$ cat config.mk
export PLATFORM = ihp-sg13g2
export DESIGN_NAME = apple_flat
export DESIGN_NICKNAME = d
export VERILOG_FILES = /design/src/rtl/apple_pkg.sv /design/src/rtl/apple_if.sv /design/src/rtl/apple_lfsr16.sv /design/src/rtl/apple.sv /design/src/flat_wrapper.sv
export SDC_FILE = /design/constraint.sdc
export NUM_CORES = 1
export LEC_CHECK = 0
export ABC_AREA = 1
export BUFFER_PORTS_ARGS = -buffer_cell sg13g2_buf_2
export CORE_MARGIN = 20
export CORE_UTILIZATION = 55
export DETAILED_ROUTE_END_ITERATION = 8
export HOLD_SLACK_MARGIN = 0.12
export PLACE_DENSITY_LB_ADDON = 0.05
export SLEW_MARGIN = 10
export SYNTH_ARGS = -nofsm -noshare
export SYNTH_HDL_FRONTEND = slang
export SYNTH_SLANG_ARGS = --single-unit
$ cat constraint.sdc
create_clock -name clk -period 2.7 [get_ports clk]
set_input_delay 0.675 -clock clk [delete_from_list [all_inputs] [get_ports clk]]
set_output_delay 0.675 -clock clk [all_outputs]
set_load 0.01 [all_outputs]
$ cat src/rtl/apple_pkg.sv
// Shared playfield geometry, LFSR seed and state type for the apple placer.
package apple_pkg;

   localparam int          GAME_WIDTH  = 30;
   localparam int          GAME_HEIGHT = 14;
   localparam logic [15:0] LFSR_SEED   = 16'hACE1;

   typedef enum logic [1:0] {
      DRAW,
      WAIT_FIRST,
      SCAN,
      PLACED
   } apple_state_t;

   // Coordinates are 1-based; 0 and anything past the edge are off the board.
   function automatic logic on_board(logic [4:0] x, logic [3:0] y);
      return (x != 5'd0) && (int'(x) <= GAME_WIDTH) &&
             (y != 4'd0) && (int'(y) <= GAME_HEIGHT);
   endfunction

endpackage

$ cat src/rtl/apple_if.sv
// Snake-segment stream into the apple placer and the apple/eat signals back out.
interface apple_if;

   logic [4:0] i_pos_x;
   logic [3:0] i_pos_y;
   logic       i_pos_first;
   logic       i_pos_last;
   logic       i_pos_valid;
   logic [4:0] o_apple_x;
   logic [3:0] o_apple_y;
   logic       o_apple_valid;
   logic       o_eat;

   modport master (
      output i_pos_x, i_pos_y, i_pos_first, i_pos_last, i_pos_valid,
      input  o_apple_x, o_apple_y, o_apple_valid, o_eat
   );

   modport slave (
      input  i_pos_x, i_pos_y, i_pos_first, i_pos_last, i_pos_valid,
      output o_apple_x, o_apple_y, o_apple_valid, o_eat
   );

endinterface

$ cat src/rtl/apple_lfsr16.sv
// Free-running 16-bit Fibonacci LFSR, taps 16/14/13/11; never reaches zero from a non-zero seed.
module lfsr16 (
   input  logic        clk,
   input  logic        rst,
   input  logic [15:0] seed,
   output logic [15:0] out
);

   always_ff @(posedge clk) begin
      if (rst) out <= seed;
      else     out <= {out[14:0], out[15] ^ out[13] ^ out[12] ^ out[10]};
   end

endmodule

$ cat src/rtl/apple.sv
// Draws a random apple position, verifies it against a full snake frame, then waits to be eaten.
//
// state      | meaning
// DRAW       | try lfsr candidate each cycle until it lies on the board
// WAIT_FIRST | candidate latched, waiting for the head of a frame
// SCAN       | comparing frame entries against the candidate
// PLACED     | apple valid, watching the head for an eat
module apple
   import apple_pkg::*;
(
   input  logic   clk,
   input  logic   rst,
   apple_if.slave bus
);

   logic [15:0]  lfsr;
   apple_state_t state;
   logic [4:0]   cand_x;
   logic [3:0]   cand_y;
   logic         hit;
   logic         pos_match;
   logic         apple_match;
   logic         scan_hit;

   lfsr16 u_lfsr (
      .clk  (clk),
      .rst  (rst),
      .seed (LFSR_SEED),
      .out  (lfsr)
   );

   always_comb begin
      pos_match   = (bus.i_pos_x == cand_x) && (bus.i_pos_y == cand_y);
      apple_match = (bus.i_pos_x == bus.o_apple_x) && (bus.i_pos_y == bus.o_apple_y);
      // A head entry starts a fresh frame, so any earlier hit is discarded.
      scan_hit    = pos_match || (hit && !bus.i_pos_first);
   end

   always_ff @(posedge clk) begin
      if (rst) begin
         state             <= DRAW;
         cand_x            <= '0;
         cand_y            <= '0;
         hit               <= 1'b0;
         bus.o_apple_x     <= '0;
         bus.o_apple_y     <= '0;
         bus.o_apple_valid <= 1'b0;
         bus.o_eat         <= 1'b0;
      end else begin
         bus.o_eat <= 1'b0;
         case (state)
            DRAW: begin
               if (on_board(lfsr[4:0], lfsr[12:9])) begin
                  cand_x <= lfsr[4:0];
                  cand_y <= lfsr[12:9];
                  state  <= WAIT_FIRST;
               end
            end
            WAIT_FIRST, SCAN: begin
               if (bus.i_pos_valid && (bus.i_pos_first || state == SCAN)) begin
                  hit <= scan_hit;
                  if (bus.i_pos_last) begin
                     if (scan_hit) begin
                        state <= DRAW;
                     end else begin
                        bus.o_apple_x     <= cand_x;
                        bus.o_apple_y     <= cand_y;
                        bus.o_apple_valid <= 1'b1;
                        state             <= PLACED;
                     end
                  end else begin
                     state <= SCAN;
                  end
               end
            end
            PLACED: begin
               if (bus.i_pos_valid && bus.i_pos_first && apple_match) begin
                  bus.o_eat         <= 1'b1;
                  bus.o_apple_valid <= 1'b0;
                  state             <= DRAW;
               end
            end
            default: state <= DRAW;
         endcase
      end
   end

endmodule

$ cat src/flat_wrapper.sv
// flat-port wrapper written by rule: the top's interface ports become plain ports
module apple_flat import apple_pkg::*;
  (clk, rst, bus_i_pos_x, bus_i_pos_y, bus_i_pos_first, bus_i_pos_last, bus_i_pos_valid, bus_o_apple_x, bus_o_apple_y, bus_o_apple_valid, bus_o_eat);
  apple_if bus_i ();
  input  logic clk;
  input  logic rst;
  input wire logic [$bits(bus_i.i_pos_x)-1:0] bus_i_pos_x;
  input wire logic [$bits(bus_i.i_pos_y)-1:0] bus_i_pos_y;
  input wire logic [$bits(bus_i.i_pos_first)-1:0] bus_i_pos_first;
  input wire logic [$bits(bus_i.i_pos_last)-1:0] bus_i_pos_last;
  input wire logic [$bits(bus_i.i_pos_valid)-1:0] bus_i_pos_valid;
  output wire logic [$bits(bus_i.o_apple_x)-1:0] bus_o_apple_x;
  output wire logic [$bits(bus_i.o_apple_y)-1:0] bus_o_apple_y;
  output wire logic [$bits(bus_i.o_apple_valid)-1:0] bus_o_apple_valid;
  output wire logic [$bits(bus_i.o_eat)-1:0] bus_o_eat;
  assign bus_i.i_pos_x = bus_i_pos_x;
  assign bus_i.i_pos_y = bus_i_pos_y;
  assign bus_i.i_pos_first = bus_i_pos_first;
  assign bus_i.i_pos_last = bus_i_pos_last;
  assign bus_i.i_pos_valid = bus_i_pos_valid;
  assign bus_o_apple_x = bus_i.o_apple_x;
  assign bus_o_apple_y = bus_i.o_apple_y;
  assign bus_o_apple_valid = bus_i.o_apple_valid;
  assign bus_o_eat = bus_i.o_eat;
  apple u_core (.clk(clk), .rst(rst), .bus(bus_i));
endmodule
==> results.ini <==
[synth]
synth_cell_types=22
yosysWarnings=1
syn-instance-count=253
yosysSeqAreaShare_pct=51.4
syn-cell-area_um2=3720
syn_avg_cell_area_um2=14.7
ys_ff_latch=39
ys.flop_type=dfrbpq_1

[final_layout]
area_growth_pct=16.0
final_common_cell=nand2_1
drive_gt1_share_pct=13.7
n_fill_cell=350
n_antenna_cell=0
layout_common_cells=nand2_1 (43), dfrbpq_1 (39), tiehi (39)
multi_input_area_um2=1480
register_area_um2=1910
layout.nets=343
utilization_pct=66.6

[drt]
routed-via-count=1635
drc=0
initialDrtViolationCount=54
dr.pass1.iters=4
wl_per_cell_um=18.8
vias_per_cell=4.98
ant_nets=0
drt-total-wl_mm=6.17

[sta]
slew_headroom_pct=91.6
rsz0062_at_grt=no
drv_fanout=0
hold_ws_ns=0.259
hold_viol=0
clock_skew_ns=0.00559
fin_crit_sh_pct=59.5
min_period_ns=1.61
finalSetupTns_ns=0
setup_viol=0
clock.fmax_mhz=622
drv_slew=0
max_slew.worst_pin.slew_ns=0.211
layout_setup_ws_ns=1.09

[global_routing]
grt_pass1_vias=1711
grt_start_max_net_pins=9
antenna_found_initial=0
grt.total_usage_pct=6.40
grt-ovfl-total=0
grt_pass1_wl_mm=10.3

[worst_setup_path]
reg2reg_depth=9
cp-start-kind=primary input
cp_max_fo=6
cp_slowest_cell=nand4_1
rrSetupSlack_ns=1.36
crit_end=u_core.bus.o_apple_x[0]$_SDFFE_PP0P_
crit_top_cell=nand2_1
path_class=primary input to register
reg2reg_from=u_core.state[1]$_SDFFE_PP0P_
cp-startpoint=bus_i_pos_valid
endpoint_kind=register
cpPeakStageDelay_ns=0.23
required_ns=2.80
worstPathArrival_ns=1.71
worstPathCellList=buf_2 > nand2_1 > inv_1 > a21oi_1 > nor2_2 > nand4_1 > buf_1 > buf_1 > nand2_1 > nand2_1 > nor2_1
reg2reg_to=u_core.bus.o_apple_x[0]$_SDFFE_PP0P_

[power_and_ir_drop]
power_switching_mw=0.395
comb_power_share_pct=22.1
switching_share_pct=25.1
clock_power_share_pct=16.0
p_int_mw=1.18
vdd_drop_max_mv=3.30
p_seq_share_pct=61.9
p_leak_nw=152
power_density_nw_per_um2=365

[cts]
cts_hold_buf=0
cts_tree=done
cts.sinks=39
htreeDepth=3
clock_latency_ns=0.22
cts-root-buf=buf_4
cts_setup_buffers=0
cts_buffers=9
ctsResizeCount=0
clockBufferDepth=2
cts.clk_slew.worst_paths_ns=0.04

[floorplanning]
start_util_pct=57.4
ios=25
core_area_um2=6480
n_tap_cell=0
fp.dieH_um=122
die_w_um=122
design.die.area_um2=14900
num_rows=21

[placed_design]
pre_cts_slack_ns=0.874
gp_congestion=0.453
dp_hpwl_mm=5.06
portBuffers=24

[min_path]
hp-class=register to register

[run]
cap_viol_max_count=0

[run_status]
status=completed

registers in the layout, summed over array words and instances, names as in the netlist:
register                  flops
u_core.cand_y                 4
u_core.u_lfsr.out            16
u_core.bus.o_apple_y          4
u_core.bus.o_apple_x          5
u_core.hit                    1
u_core.state                  2
u_core.bus.o_apple_valid      1
u_core.cand_x                 5
u_core.bus.o_eat              1
worst min path at each step:
stage | start | endpoint | depth (start not counted)
detailed placement | u_core.u_lfsr.out[8]$_SDFF_PP0_ | u_core.u_lfsr.out[9]$_SDFF_PP0_ | 1
global route | u_core.u_lfsr.out[8]$_SDFF_PP0_ | u_core.u_lfsr.out[9]$_SDFF_PP0_ | 1
finish | u_core.u_lfsr.out[8]$_SDFF_PP0_ | u_core.u_lfsr.out[9]$_SDFF_PP0_ | 1
CTS | u_core.u_lfsr.out[8]$_SDFF_PP0_ | u_core.u_lfsr.out[9]$_SDFF_PP0_ | 1
global placement | u_core.u_lfsr.out[7]$_SDFF_PP1_ | u_core.u_lfsr.out[8]$_SDFF_PP0_ | 1
floorplan | u_core.u_lfsr.out[7]$_SDFF_PP1_ | u_core.u_lfsr.out[8]$_SDFF_PP0_ | 1
cells by family after synthesis:
family,synth area share (%)
other,0.195
flip-flops,51.4
buffers and inverters,8.50
AO/OA/AOI/OAI,8.40
XOR/XNOR,4.69
AND/OR/NAND/NOR,26.8
synthesized netlist by cell type (2+ instances only):
cell type,count,area [um2]
a21oi_1,18,163
a22oi_1,2,21.7
buf_1,3,21.8
buf_8,3,70.8
dfrbpq_1,39,1910
inv_1,33,180
inv_2,4,29.0
nand2_1,43,312
nand2_2,4,43.5
nand2b_1,7,63.5
nand3_1,13,118
nand4_1,3,32.7
nor2_1,37,269
nor2_2,3,32.7
nor2b_1,5,45.4
nor3_1,7,63.5
o21ai_1,14,127
xnor2_1,9,131
xor2_1,3,43.5
worst max-delay path, delay by kind of cell:
family / cells / cell delay, ns
AND/OR/NAND/NOR: 6 / 0.57
AO/OA/AOI/OAI: 1 / 0.05
buffers and inverters: 4 / 0.42
power by group through the flow:
stage	sequential, mW	combinational [mW]	clock (mW)
after floorplan	0.971	0.275	0
after global placement	0.981	0.337	0
after detailed placement	0.984	0.349	0
after CTS	0.975	0.350	0.258
after global routing	0.985	0.398	0.281
final	0.973	0.348	0.251
cell type report:
type                            count  share of cell area, %
Clock buffer                        9                   3.03
Clock inverter                      1                  0.126
Inverter                           37                   4.84
Multi-Input combinational cell    169                   34.4
Sequential cell                    39                   44.3
Tie cell                           39                   6.57
Timing Repair Buffer               34                   6.73
stage by stage:
| step | cells | power, mW | cell area [um2] |
|---|---|---|---|
| floorplan | 291 | 1.25 | 3990 |
| global placement | 318 | 1.32 | 4170 |
| detailed placement | 318 | 1.33 | 4170 |
| CTS | 328 | 1.58 | 4310 |
| global route | 328 | 1.66 | 4310 |
| finish | 328 | 1.57 | 4310 |
routing by layer:
| metal | global-route usage [%] | wire (um) |
|---|---|---|
| Metal5 | 0 | 0 |
| Metal4 | 0 | 44 |
| Metal2 | 17.3 | 3470 |
| Metal3 | 9.28 | 2650 |
Power figures use the tool's default switching activity.
